File: config.mk
export PLATFORM = asap7
export DESIGN_NAME = alu_mul_sequencer
export DESIGN_NICKNAME = d
export VERILOG_FILES = /design/src/rtl/alu_mul_sequencer.sv
export SDC_FILE = /design/constraint.sdc
export NUM_CORES = 1
export LEC_CHECK = 0
export BUFFER_PORTS_ARGS = -buffer_cell BUFx4_ASAP7_75t_R
export CORE_MARGIN = 1.5
export CORE_UTILIZATION = 45
export CORNER = TC
export CTS_BUF_LIST = BUFx8_ASAP7_75t_R
export CTS_CLUSTER_SIZE = 28
export DETAILED_ROUTE_END_ITERATION = 8
export PLACE_DENSITY = 0.6
export SLEW_MARGIN = 20
export SYNTH_ARGS = -nofsm -noshare
export SYNTH_HDL_FRONTEND = slang
export SYNTH_SLANG_ARGS = --single-unit
File: constraint.sdc
# times in ps, capacitances in fF
create_clock -name clk_i -period 890 [get_ports clk_i]
set_input_delay 89 -clock clk_i [delete_from_list [all_inputs] [get_ports clk_i]]
set_output_delay 89 -clock clk_i [all_outputs]
set_load 1 [all_outputs]
File: src/rtl/alu_mul_sequencer.sv
// ALU issue/sequencing controller: single-cycle ADD/SUB/OR/AND plus an iterative
// radix-2 shift-add multiplier that stalls upstream stages until the product is ready.
// Optional build macro: MUL_EARLY_EXIT_EN ends the multiply once the remaining
// multiplier bits are all zero.
module alu_mul_sequencer #(
    parameter int unsigned DATA_W = 32
) (
    input  logic              clk_i,
    input  logic              rst_i,
    input  logic              flush_i,
    input  logic              valid_i,
    input  logic [2:0]        ALUCtrl_i,
    input  logic [DATA_W-1:0] data1_i,
    input  logic [DATA_W-1:0] data2_i,
    output logic              ready_o,
    output logic              stall_o,
    output logic              valid_o,
    output logic [DATA_W-1:0] data_o,
    output logic              zero_o
);

    // Shared ALU control encodings
    localparam logic [2:0] AluAnd = 3'b000;
    localparam logic [2:0] AluOr  = 3'b001;
    localparam logic [2:0] AluAdd = 3'b010;
    localparam logic [2:0] AluMul = 3'b011;
    localparam logic [2:0] AluSub = 3'b110;

    localparam int unsigned CntW = (DATA_W > 1) ? $clog2(DATA_W) : 1;

    typedef enum logic [0:0] {StIdle, StMulRun} state_e;

    state_e              state_q, state_d;
    logic [DATA_W-1:0]   mcand_q, mcand_d;
    logic [DATA_W-1:0]   mplier_q, mplier_d;
    logic [DATA_W-1:0]   acc_q, acc_d;
    logic [CntW-1:0]     cnt_q, cnt_d;
    logic [DATA_W-1:0]   res_q, res_d;
    logic                valid_q, valid_d;

    logic                accept;
    logic [DATA_W-1:0]   alu_res;
    logic [DATA_W-1:0]   acc_step;
    logic [DATA_W-1:0]   mplier_shift;
    logic                last_iter;

    assign ready_o = (state_q == StIdle);
    assign accept  = valid_i && ready_o && !flush_i;
    assign stall_o = (state_q == StMulRun) ||
                     ((state_q == StIdle) && valid_i && (ALUCtrl_i == AluMul) && !flush_i);
    assign valid_o = valid_q;
    assign data_o  = res_q;
    assign zero_o  = valid_q && (res_q == '0);

    // Single-cycle ALU datapath; unknown codes fall through to ADD
    always_comb begin
        alu_res = data1_i + data2_i;
        case (ALUCtrl_i)
            AluSub:  alu_res = data1_i - data2_i;
            AluOr:   alu_res = data1_i | data2_i;
            AluAnd:  alu_res = data1_i & data2_i;
            default: alu_res = data1_i + data2_i;
        endcase
    end

    // One shift-add iteration and its termination condition
    always_comb begin
        acc_step     = acc_q + (mplier_q[0] ? mcand_q : '0);
        mplier_shift = mplier_q >> 1;
`ifdef MUL_EARLY_EXIT_EN
        last_iter    = (cnt_q == CntW'(DATA_W - 1)) || (mplier_shift == '0);
`else
        last_iter    = (cnt_q == CntW'(DATA_W - 1));
`endif
    end

    // Next-state logic for the sequencer and multiplier registers
    always_comb begin
        state_d  = state_q;
        mcand_d  = mcand_q;
        mplier_d = mplier_q;
        acc_d    = acc_q;
        cnt_d    = cnt_q;
        res_d    = res_q;
        valid_d  = 1'b0;
        case (state_q)
            StIdle: begin
                if (accept) begin
                    if (ALUCtrl_i == AluMul) begin
                        mcand_d  = data1_i;
                        mplier_d = data2_i;
                        acc_d    = '0;
                        cnt_d    = '0;
                        state_d  = StMulRun;
                    end else begin
                        valid_d = 1'b1;
                        res_d   = alu_res;
                    end
                end
            end
            StMulRun: begin
                // A flush abandons the product without producing a result
                if (flush_i) begin
                    state_d = StIdle;
                end else begin
                    acc_d    = acc_step;
                    mcand_d  = mcand_q << 1;
                    mplier_d = mplier_shift;
                    cnt_d    = cnt_q + CntW'(1);
                    if (last_iter) begin
                        state_d = StIdle;
                        valid_d = 1'b1;
                        res_d   = acc_step;
                    end
                end
            end
            default: state_d = StIdle;
        endcase
    end

    // State and datapath registers
    always_ff @(posedge clk_i or negedge rst_i) begin
        if (!rst_i) begin
            state_q  <= StIdle;
            mcand_q  <= '0;
            mplier_q <= '0;
            acc_q    <= '0;
            cnt_q    <= '0;
            res_q    <= '0;
            valid_q  <= 1'b0;
        end else begin
            state_q  <= state_d;
            mcand_q  <= mcand_d;
            mplier_q <= mplier_d;
            acc_q    <= acc_d;
            cnt_q    <= cnt_d;
            res_q    <= res_d;
            valid_q  <= valid_d;
        end
    end

endmodule

---- Word-level counts from Yosys, hierarchy flattened ----
Cells that the tools add are included.
storage, ports and cells
  register bits after elaboration ......... 135
  input bits .............................. 71
  logic and storage cells ................. 67
operators by class
  add/sub/neg operators ................... 4
  equal/unequal tests ..................... 9
  multiplexer cells ....................... 33
  bitwise logic cells ..................... 3
  reduce and logical (&&, ||, !) cells .... 11
operators by type and width
  cell                 count
  $mux 32              14
  $pmux 32 s2          4
  $pmux 32 s3          1
  $add 32x32->32       2
  $and 32x32->32       1
  $logic_not 32->1     1
  $or 32x32->32        1
  $sub 32x32->32       1
  $mux 5               3
  $pmux 5 s2           1
  $mux 1               8
  $ne 2x1->1 const B   3
  $add 5x1->5 const B  1
  $eq 5x5->1 const B   1
  $logic_and 1x1->1    5
  $ne 2x2->1 const B   2
  $pmux 1 s2           2
  $reduce_and 4->1     1
  $eq 3x1->1 const B   1
  $eq 3x2->1 const B   1
  $eq 3x3->1 const B   1
  $logic_not 3->1      1
  $reduce_and 3->1     1
  $logic_not 1->1      1
  2 further kinds      2

---- Logic depth before layout (Yosys ltp) ----
Gate-level depths: netlist (run 1).
  depth after elaboration ................. 5
  mapped depth ............................ 19
  mapped depth without buffers ............ 16

---- Least setup slack after synthesis (run 1) ----
No wires, ideal clock.
  path type ............................... reg2reg
  start point ............................. register mplier_q[0]
  end point ............................... register res_q[28], in the netlist data_o[28]
  setup time .............................. 18.9 ps
  arrival time ............................ 664.2 ps
  data required time ...................... 871.1 ps
  slack ................................... 206.9 ps
  cell stages (with the launch flop) ...... 20
  buffers on the path ..................... 5
  path through ............................ DFFASRHQNx1 > BUFx2 > BUFx2 > BUFx2 > BUFx2 > BUFx2 > OR2x2 > FAx1 > INVx1 > AO21x1 > AO221x1 > AO21x1 > AO221x1 > AO211x2 > AND3x1 > AO21x1 > OA211x2 > XNOR2x2 > AO221x1 > OA21x2
on the way
  word-level cells in the longest chain between the ends .. 5
ends and longest elaborated chain
  item                    RTL line  source
  from (decl)             35        logic [DATA_W-1:0] mplier_q, mplier_d;
  from (signal assigned)  134       mplier_q <= mplier_d;
  $mux 32                 68        acc_step = acc_q + (mplier_q[0] ? mcand_q : '0);
  $add 32x32->32          68
  $mux 32                 110       if (last_iter) begin
  $mux 32                 103       if (flush_i) begin
  $pmux 32 s2             86        case (state_q)
  to (signal assigned)    137       res_q <= res_d;
  to (decl)               38        logic [DATA_W-1:0] res_q, res_d;
Every way passes these cells. The select of a mux whose other input is x is not followed.
A chain may end at the register's enable or synchronous reset.

---- Worst setup path in the final report (run 1) ----
  start point ............................. input ALUCtrl_i[0]
  end point ............................... register res_q[24], in the netlist data_o[24]
on the way
  word-level cells in the longest chain between the ends .. 5
ends and longest elaborated chain
  item                                RTL line  source
  from (decl)                         12        input logic [2:0] ALUCtrl_i,
  $eq 3x1->1 (tied with other cells)  58        case (ALUCtrl_i)
  $pmux 32 s3                         58
  $mux 32                             89        if (ALUCtrl_i == AluMul) begin
  $mux 32                             88        if (accept) begin
  $pmux 32 s2                         86
Several ways; a longest one is shown, not always the timed one. The select of a mux whose other input is x is not followed.

==> flow_summary.json, run 1 <==
{
  "cp_slowest_cell": "INVx1",
  "drt_first_pass_iters": 4,
  "synth_sequential_area_ratio_pct": 25.5,
  "setup_ws_ps": 202,
  "synth_area_um2": 201,
  "cts-htree-levels": 4,
  "drt-total-wl_um": 5030,
  "cts-root-buf": "BUFx8",
  "worst_setup_path_start_kind": "input pin",
  "die_width_um": 24.1,
  "dpl_worst_slack_ps": 141,
  "ys_ff_latch": 135,
  "cts_buffers": 17,
  "comb_power_share_pct": 53.1,
  "dieArea_um2": 582,
  "clockBufferDepth": 2,
  "n_antenna_cell": 0,
  "wl_per_cell_um": 2.68,
  "crit_path_end_kind": "flip-flop",
  "fmax_ghz": 1.45,
  "cp.required_ps": 935,
  "grt_remaining_overflow": 0,
  "num_io_pins": 107,
  "rsz0062_at_grt": "no",
  "swShare_pct": 39.5,
  "grt_usage_pct": 10.2,
  "reg2reg_from": "mplier_q[0]$_DFFE_PN0P_",
  "fin_worst_skew_ps": 5.31,
  "core_area_um2": 438,
  "power_density_mw_per_mm2": 4380,
  "cts_sinks": 135,
  "grt_pass1_wl_um": 7580,
  "tns_ps": 0,
  "cts_tree": "done",
  "via_per_inst": 8.27,
  "path_buf_inv": 2,
  "power_frac_clock_pct": 16.5,
  "arrival_ps": 733,
  "p_int_mw": 0.581,
  "hpwlAfterDp_um": 3800,
  "path_class": "in2reg",
  "fp.dieH_um": 24.1,
  "num_rows": 77,
  "p_sw_mw": 0.380,
  "grt_max_degree": 141,
  "postCtsSetupRepairBufs": 0,
  "slowest_delay_ps": 69,
  "drive_above_1_share_pct": 43.9,
  "hp-class": "in2async",
  "p_leak_nw": 168,
  "p_seq_share_pct": 30.4,
  "hold_slack_ps": 32.5,
  "ys.flop_type": "DFFASRHQNx1",
  "crit_start": "ALUCtrl_i[0]",
  "ys_types": 45,
  "io_buffers": 106,
  "status": "finished, final reports clean",
  "hold_viol": 0,
  "ir_drop_uv": 1310,
  "slew_headroom_pct": 18.5,
  "period_needed_ps": 688,
  "vias": 15500,
  "nets": 1787,
  "area_growth_pct": 9.37,
  "remaining_drc_errors": 0,
  "cp_cell_sequence": "BUFx4 > INVx1 > AND3x1 > OR3x1 > NAND2x1 > FAx1 > AND5x1 > AO21x1 > OA222x2 > OA211x2 > OA211x2 > AO221x1 > AO221x1 > AO21x1 > XOR2x2 > OA21x2 > OA22x2",
  "cp_max_fo": 40,
  "first_global_vias": 13300,
  "clk_latency_ps": 68,
  "clk_pin_slew_worst_paths_ps": 17,
  "finalSetupViolations": 0,
  "syn_area_per_cell_um2": 0.129,
  "drt_iter0_drc": 398,
  "routabilityCongestion": 0.598,
  "fin_crit_sh_pct": 77.3,
  "final_cell_mix": "DFFASRHQNx1 (135), TIEHIx1 (135), AO21x1 (118)",
  "ys.warnings.count": 1,
  "tightest_slew_ps": 261,
  "drv_slew": 0,
  "initial_utilization_pct": 45.9,
  "async_reset_ff_share_pct": 100,
  "cts_hold_buf": 0,
  "cap_violations": 0,
  "crit_family": "compound AO/OA/AOI/OAI gates",
  "syn_inst": 1560,
  "ant_nets": 0,
  "cts_resized": 0
}
[metrics by stage]
step / total power [mW] / std cells / cell area, um2 / utilization [%]
after floorplan: 0.721 / 1694 / 207 / -
after global placement: 0.801 / 1847 / 214 / 48.9
after detailed placement: 0.803 / 1847 / 214 / 48.9
after CTS: 0.962 / 1879 / 219 / 50.1
after global routing: 0.997 / 1881 / 220 / 50.2
final: 0.962 / 1881 / 220 / 50.2
[routing by layer]
layer	wire length [um]	vias up	global-route usage, %	share of wire, %
M1	-	5691	-	-
M2	2090	8912	25.5	41
M3	2390	825	19.7	47
M4	404	120	2.22	8.0
M5	152	0	2.80	3.0
M6	0	0	0	0
M7	0	-	0	0
[final timing paths]
check	to	slack, ps	cells past startpoint
worst max-delay path	data_o[24]$_DFFE_PN0P_	202	17
worst min-delay path	mplier_q[30]$_DFFE_PN0P_	33	1
worst max register to register	data_o[30]$_DFFE_PN0P_	249	13
worst min register to register	mplier_q[28]$_DFFE_PN0P_	56	1
max in group asynchronous	mcand_q[2]$_DFFE_PN0P_	714	2
min in group clk_i	mplier_q[31]$_DFFE_PN0P_	53	2
[synthesized netlist by cell type, drive strengths merged (43+ instances only)]
cell / count / area, um2
INV: 93 / 4.07
AND3: 44 / 3.85
NAND2: 65 / 5.69
OA211: 88 / 10.3
DFFASRHQN: 135 / 51.2
MAJ: 72 / 9.45
AOI21: 75 / 8.75
XOR2: 43 / 6.91
AND2: 103 / 9.01
BUF: 117 / 8.78
OA21: 86 / 8.78
OR2: 76 / 6.65
AO21: 118 / 10.3
XNOR2: 110 / 17.7
OR3: 63 / 5.51
NOR2: 73 / 6.39
[power groups by stage]
stage	logic, mW	clock network, mW	registers [mW]
floorplan	0.453	0	0.268
global placement	0.506	0	0.294
detailed placement	0.508	0	0.295
CTS	0.510	0.161	0.291
global route	0.534	0.168	0.296
finish	0.511	0.159	0.292
[state kept, by name, indices dropped and copies added, names as in the netlist]
| name | count |
|---|---|
| mcand_q | 32 |
| mplier_q | 32 |
| acc_q | 32 |
| state_q | 1 |
| data_o | 32 |
| cnt_q | 5 |
| valid_o | 1 |
[area by class of cell]
type	instances	area, um2
Clock buffer	17	2.97
Clock inverter	15	1.92
Fill cell	2418	218
Inverter	93	4.08
Multi-Input combinational cell	1214	137
Sequential cell	135	51.2
Tap cell	154	4.49
Tie cell	135	5.90
Timing Repair Buffer	118	12.3
[logic make-up (layout without fill, tap and decap cells)]
group | Yosys count | count (layout) | share of synthesized area, %
fa+ha+maj | 74 | 74 | 4.91
compound gates | 476 | 476 | 27.6
simple gates | 511 | 511 | 23.4
buf+inv | 210 | 243 | 6.40
other cells | 1 | 135 | 0.0218
flops | 135 | 135 | 25.5
xor+xnor | 153 | 153 | 12.3
Note: power is estimated with default switching activity, not from simulation.
==> run 2, diff against run 1 <==
- clock period: 890 -> 640 ps (I/O delays scaled with it)
==> run 2 against run 1 <==
Effect of this change:
- global-route usage barely moved
- sequential cell count unchanged
- final area is essentially flat
- clock-buffer cell count is 1 higher
- clock power is 37% higher
==> flow_summary.json, run 2 (synthesis results as in run 1) <==
{
  "ant_nets": 0,
  "cts_tree": "done",
  "num_rows": 77,
  "p_int_mw": 0.813,
  "grt_remaining_overflow": 0,
  "period_needed_ps": 575,
  "initial_utilization_pct": 45.9,
  "fin_worst_skew_ps": 4.88,
  "cts_hold_buf": 0,
  "routabilityCongestion": 0.583,
  "tightest_slew_ps": 255,
  "area_growth_pct": 9.46,
  "drive_above_1_share_pct": 44.2,
  "cp_cell_sequence": "BUFx10 > INVx1 > BUFx3 > AND5x1 > OR3x1 > AOI21x1 > OAI22x1 > NAND2x1 > AND3x1 > AO21x1 > OA211x2 > XNOR2x2 > AO221x1 > OA21x2",
  "hp-class": "in2async",
  "hold_viol": 0,
  "dieArea_um2": 582,
  "rsz0062_at_grt": "no",
  "fmax_ghz": 1.74,
  "grt_pass1_wl_um": 7600,
  "drt-total-wl_um": 5020,
  "drv_slew": 0,
  "core_area_um2": 438,
  "cts-root-buf": "BUFx8",
  "r2r_slack_ps": 65,
  "vias": 15500,
  "io_buffers": 106,
  "p_seq_share_pct": 30.1,
  "fp.dieH_um": 24.1,
  "drt_iter0_drc": 373,
  "regToRegEndpoint": "data_o[28]$_DFFE_PN0P_",
  "arrival_ps": 625,
  "ir_drop_uv": 2030,
  "n_antenna_cell": 0,
  "cp.required_ps": 690,
  "die_width_um": 24.1,
  "remaining_drc_errors": 0,
  "cts_resized": 0,
  "power_frac_clock_pct": 16.3,
  "power_density_mw_per_mm2": 6070,
  "cts-htree-levels": 4,
  "status": "finished, final reports clean",
  "p_leak_nw": 168,
  "tns_ps": 0,
  "dpl_worst_slack_ps": 24.8,
  "postCtsSetupRepairBufs": 0,
  "num_io_pins": 107,
  "reg2reg_from": "mplier_q[0]$_DFFE_PN0P_",
  "first_global_vias": 13500,
  "finish.instance_area_um2": 220,
  "via_per_inst": 8.20,
  "cp_slowest_cell": "DFFASRHQNx1",
  "p_total_mw": 1.34,
  "hpwlAfterDp_um": 3810,
  "drt_first_pass_iters": 6,
  "cts_buffers": 17,
  "slew_headroom_pct": 20.4,
  "worst-path-stages": 14,
  "grt_max_degree": 96,
  "grt_usage_pct": 10.3,
  "clk_pin_slew_worst_paths_ps": 17,
  "nets": 1796,
  "cp_max_fo": 76,
  "clockBufferDepth": 2,
  "crit_start": "mplier_q[0]$_DFFE_PN0P_",
  "path_buf_inv": 3,
  "cts_sinks": 135,
  "finalSetupViolations": 0,
  "clk_latency_ps": 69,
  "rr_worst_depth": 14,
  "worstSetupEndpoint": "data_o[28]$_DFFE_PN0P_",
  "wl_per_cell_um": 2.66,
  "p_sw_mw": 0.521,
  "crit_family": "compound AO/OA/AOI/OAI gates",
  "crit_path_end_kind": "flip-flop",
  "placed_cell_area_um2": 215,
  "slowest_delay_ps": 75,
  "path_class": "reg2reg",
  "setup_ws_ps": 65.0,
  "cap_violations": 0,
  "comb_power_share_pct": 53.5,
  "final_cell_mix": "DFFASRHQNx1 (135), TIEHIx1 (135), AO21x1 (118)",
  "fin_crit_sh_pct": 89.8,
  "swShare_pct": 39.1,
  "worst_setup_path_start_kind": "flip-flop"
}
==> run 2: cell count changes in the layout (fill, tap and decap cells not counted) <==
cell,before,now
BUFx3,7,16
CKINVDCx6p67,1,0
BUFx6f,3,4
BUFx12f,1,0
INVx6,5,4
INVx2,2,4
BUFx8,17,18
CKINVDCx5p33,1,0
==> run 2: routing by layer <==
metal	share of wire [%]	track usage, %	vias up	wire length (um)
M4	8.8	2.57	111	441
M1	-	-	5713	-
M7	0	0	-	0
M5	3.2	2.76	0	163
M6	0	0	0	0
M2	41	25.7	8786	2070
M3	47	19.3	881	2350
==> run 2: worst min-delay path by stage <==
| stage | cells after the start | slack, ps | to |
|---|---|---|---|
| detailed placement | 1 | 57 | mplier_q[6]$_DFFE_PN0P_ |
| CTS | 1 | 20 | mplier_q[30]$_DFFE_PN0P_ |
| finish | 1 | 21 | mplier_q[30]$_DFFE_PN0P_ |
| global placement | 1 | 56 | mplier_q[28]$_DFFE_PN0P_ |
| floorplan | 0 | 43 | acc_q[0]$_DFFE_PN0P_ |
| global route | 1 | 18 | mplier_q[31]$_DFFE_PN0P_ |
==> run 2: area by class of cell <==
class	instances	area (um2)
clock buffer	18	3.15
tie	135	5.90
sequential	135	51.2
tap	154	4.49
fill	2353	218
timing repair buffer	127	13.0
multi-input combinational	1214	137
clock inverter	14	1.25
inverter	93	4.08
==> run 2: worst reg2reg max path, stage by stage (launching register included) <==
cell	delay, ps
DFFASRHQNx1	75
BUFx10	40
INVx1	100
BUFx3	31
AND5x1	41
OR3x1	35
AOI21x1	21
OAI22x1	22
NAND2x1	23
AND3x1	26
AO21x1	22
OA211x2	37
XNOR2x2	33
AO221x1	29
OA21x2	22
==> run 2: power groups by stage <==
stage / Clock, mW / Combinational, mW / Sequential (mW)
floorplan: 0 / 0.632 / 0.372
global placement: 0 / 0.709 / 0.405
detailed placement: 0 / 0.710 / 0.407
CTS: 0.222 / 0.713 / 0.401
global route: 0.231 / 0.745 / 0.408
finish: 0.218 / 0.715 / 0.402
==> run 2: through the flow <==
step / util [%] / hold slack [ps] / cells
2_1_floorplan: - / 42.8 / 1694
3_3_place_gp: 49.2 / 56.5 / 1858
3_5_place_dp: 49.2 / 56.9 / 1858
4_1_cts: 50.2 / 19.8 / 1890
5_1_grt: 50.2 / 18.4 / 1890
6_report: 50.2 / 20.5 / 1890
==> run 3, diff against run 2 <==
- ABC_AREA: not set -> 1
==> run 3 against run 2 <==
Effect of this change:
- final cell count increased by 28%
- critical path depth did not move
- hold slack worse by 5.4 ps
- critical endpoint is now acc_q[26]$_DFFE_PN0P_
- clock skew up 2.6 ps
==> flow_summary.json, run 3 <==
{
  "status": "finished, final reports clean",
  "p_total_mw": 1.11,
  "drv_slew": 0,
  "period_needed_ps": 512,
  "tightest_slew_ps": 253,
  "wl_m2_um": 2350,
  "finalSetupViolations": 0,
  "ys_ff_latch": 135,
  "nFillCells": 2885,
  "grt_max_degree": 86,
  "synth.area.top_cells": "DFFASRHQNx1 (22%), AO21x1 (10%), OAI21x1 (9.8%)",
  "remaining_drc_errors": 0,
  "ys_types": 44,
  "cp_max_fo": 31,
  "hold_viol": 0,
  "syn_inst": 2070,
  "fin_crit_sh_pct": 80.0,
  "power_density_mw_per_mm2": 4430,
  "cp_cell_sequence": "BUFx3 > OR3x1 > FAx1 > NAND2x1 > OA21x2 > OAI21x1 > AOI21x1 > OAI21x1 > AOI21x1 > OAI21x1 > NOR2x1 > INVx1 > AND3x1 > AO21x1",
  "synth_area_um2": 229,
  "wl_m4_um": 554,
  "synth_top_area_share_pct": 22.3,
  "cts_buffers": 17,
  "drt-total-wl_um": 5800,
  "arrival_ps": 563,
  "num_rows": 83,
  "multi_input_area_um2": 155,
  "ys.flop_type": "DFFASRHQNx1",
  "postCtsSetupRepairBufs": 0,
  "fin_cells": 2423,
  "seqCellArea_um2": 51.2,
  "cp.required_ps": 691,
  "final_cell_mix": "INVx1 (304), AO21x1 (264), NOR2x1 (254)",
  "reg2reg_from": "mplier_q[0]$_DFFE_PN0P_",
  "cp_slowest_cell": "DFFASRHQNx1",
  "hold_slack_ps": 15.1,
  "slew_headroom_pct": 20.9,
  "hpwlAfterDp_um": 4660,
  "area_growth_pct": 9.09,
  "yosys.area.top_type": "DFFASRHQNx1",
  "dpl.cell_count": 2389,
  "cap_violations": 0,
  "async_reset_ff_share_pct": 100,
  "wl_m3_um": 2770,
  "crit_family": "compound AO/OA/AOI/OAI gates",
  "synth_most_common_cell": "INVx1",
  "first_global_vias": 16200,
  "dieArea_um2": 654,
  "hp-class": "in2async",
  "syn_area_per_cell_um2": 0.111,
  "via_per_inst": 7.59,
  "vias": 18400,
  "tns_ps": 0,
  "rr_worst_depth": 14,
  "crit_path_end_kind": "flip-flop",
  "drt_iter0_drc": 286,
  "path_class": "reg2reg",
  "final_common_cell": "INVx1",
  "crit_start": "mplier_q[0]$_DFFE_PN0P_",
  "cts_resized": 0,
  "clk_latency_ps": 73,
  "cts-htree-levels": 4,
  "fin_worst_skew_ps": 7.45,
  "synth_sequential_area_ratio_pct": 22.3,
  "n_antenna_cell": 0,
  "rsz0062_at_grt": "no",
  "setup_ws_ps": 128,
  "worst_setup_path_start_kind": "flip-flop",
  "ys.warnings.count": 1,
  "ir_drop_uv": 1970,
  "grt_usage_pct": 10.8,
  "cts_sinks": 135,
  "grt_remaining_overflow": 0,
  "num_io_pins": 107,
  "drt_first_pass_iters": 4,
  "slowest_delay_ps": 62,
  "worst-path-stages": 14,
  "path_buf_inv": 2,
  "io_buffers": 106,
  "initial_utilization_pct": 45.4,
  "critPathMostFrequentCell": "OAI21x1",
  "p_leak_nw": 182,
  "synth_commonest_cells": "INVx1 (306), AO21x1 (264), NOR2x1 (254)",
  "die_width_um": 25.6,
  "clockBufferDepth": 2,
  "nets": 2317,
  "drive_above_1_share_pct": 18.9,
  "fmax_ghz": 1.95,
  "fp.dieH_um": 25.6,
  "grt_pass1_wl_um": 8820,
  "wl_per_cell_um": 2.39,
  "clk_pin_slew_worst_paths_ps": 19,
  "core_area_um2": 505,
  "cts-root-buf": "BUFx8",
  "ant_nets": 0,
  "dpl_worst_slack_ps": 77.1,
  "cts_tree": "done",
  "routabilityCongestion": 0.600
}
run 3: cell count changes in the layout (fill, tap and decap cells not counted), sizes merged, moves of 33 or more:
cell and delta:
OR3 -35, NAND3 +33, INV +223, AOI21 +112, NAND2 +151, OA211 -46, AO21 +147, OAI21 +172
OA21 -45, NOR2 +206, OR2 -72, XNOR2 -100, MAJ -69
run 3: final timing paths:
path | endpoint | slack (ps)
max in group asynchronous | cnt_q[2]$_DFFE_PN0P_ | 484
min in group clk_i | mplier_q[31]$_DFFE_PN0P_ | 28
max | acc_q[26]$_DFFE_PN0P_ | 128
min | cnt_q[4]$_DFFE_PN0P_ | 15
max reg2reg | acc_q[26]$_DFFE_PN0P_ | 128
min reg2reg | data_o[8]$_DFFE_PN0P_ | 61
run 3: routing by layer:
| metal | vias up | track usage, % | share of wire [%] |
|---|---|---|---|
| M7 | - | 0 | 0 |
| M6 | 0 | 0 | 0 |
| M5 | 0 | 1.95 | 2.1 |
| M4 | 110 | 2.90 | 9.6 |
| M3 | 932 | 20.9 | 48 |
| M2 | 10400 | 26.9 | 40 |
| M1 | 6980 | - | - |
run 3: final cells by class:
class                      instances  area share (%)
clock buffer                      19            1.33
clock inverter                    13           0.880
multi-input combinational       1513            62.2
tie                              135            2.36
sequential                       135            20.5
timing repair buffer             121            5.12
inverter                         321            5.75
tap                              166            1.94
run 3: report_power, final:
group	total (mW)	switching, mW	internal (mW)
Clock	0.234	0.122	0.113
Sequential	0.347	0.0548	0.293
Combinational	0.525	0.308	0.217
Total	1.11	0.484	0.622
run 3: repair_timing:
action	CTS	global route
endpoints found under the setup margin	0	0
hold buffers	0	1
hold endpoints to repair	0	3
run 3: kinds of logic after synthesis:
logic type	Yosys count	share of synthesized area, %
buffers and inverters	421	9.86
other	1	0.0191
adder cells (fa/ha/maj)	5	0.350
AO/OA/AOI/OAI	750	34.8
flip-flops	135	22.3
XOR/XNOR	28	1.97
AND/OR/NAND/NOR	730	30.7
run 3: through the flow:
stage / util (%) / cell area [um2]
after floorplan: - / 235
after global placement: 48.4 / 244
after detailed placement: 48.4 / 244
after CTS: 49.5 / 250
after global routing: 49.6 / 250
final: 49.6 / 250
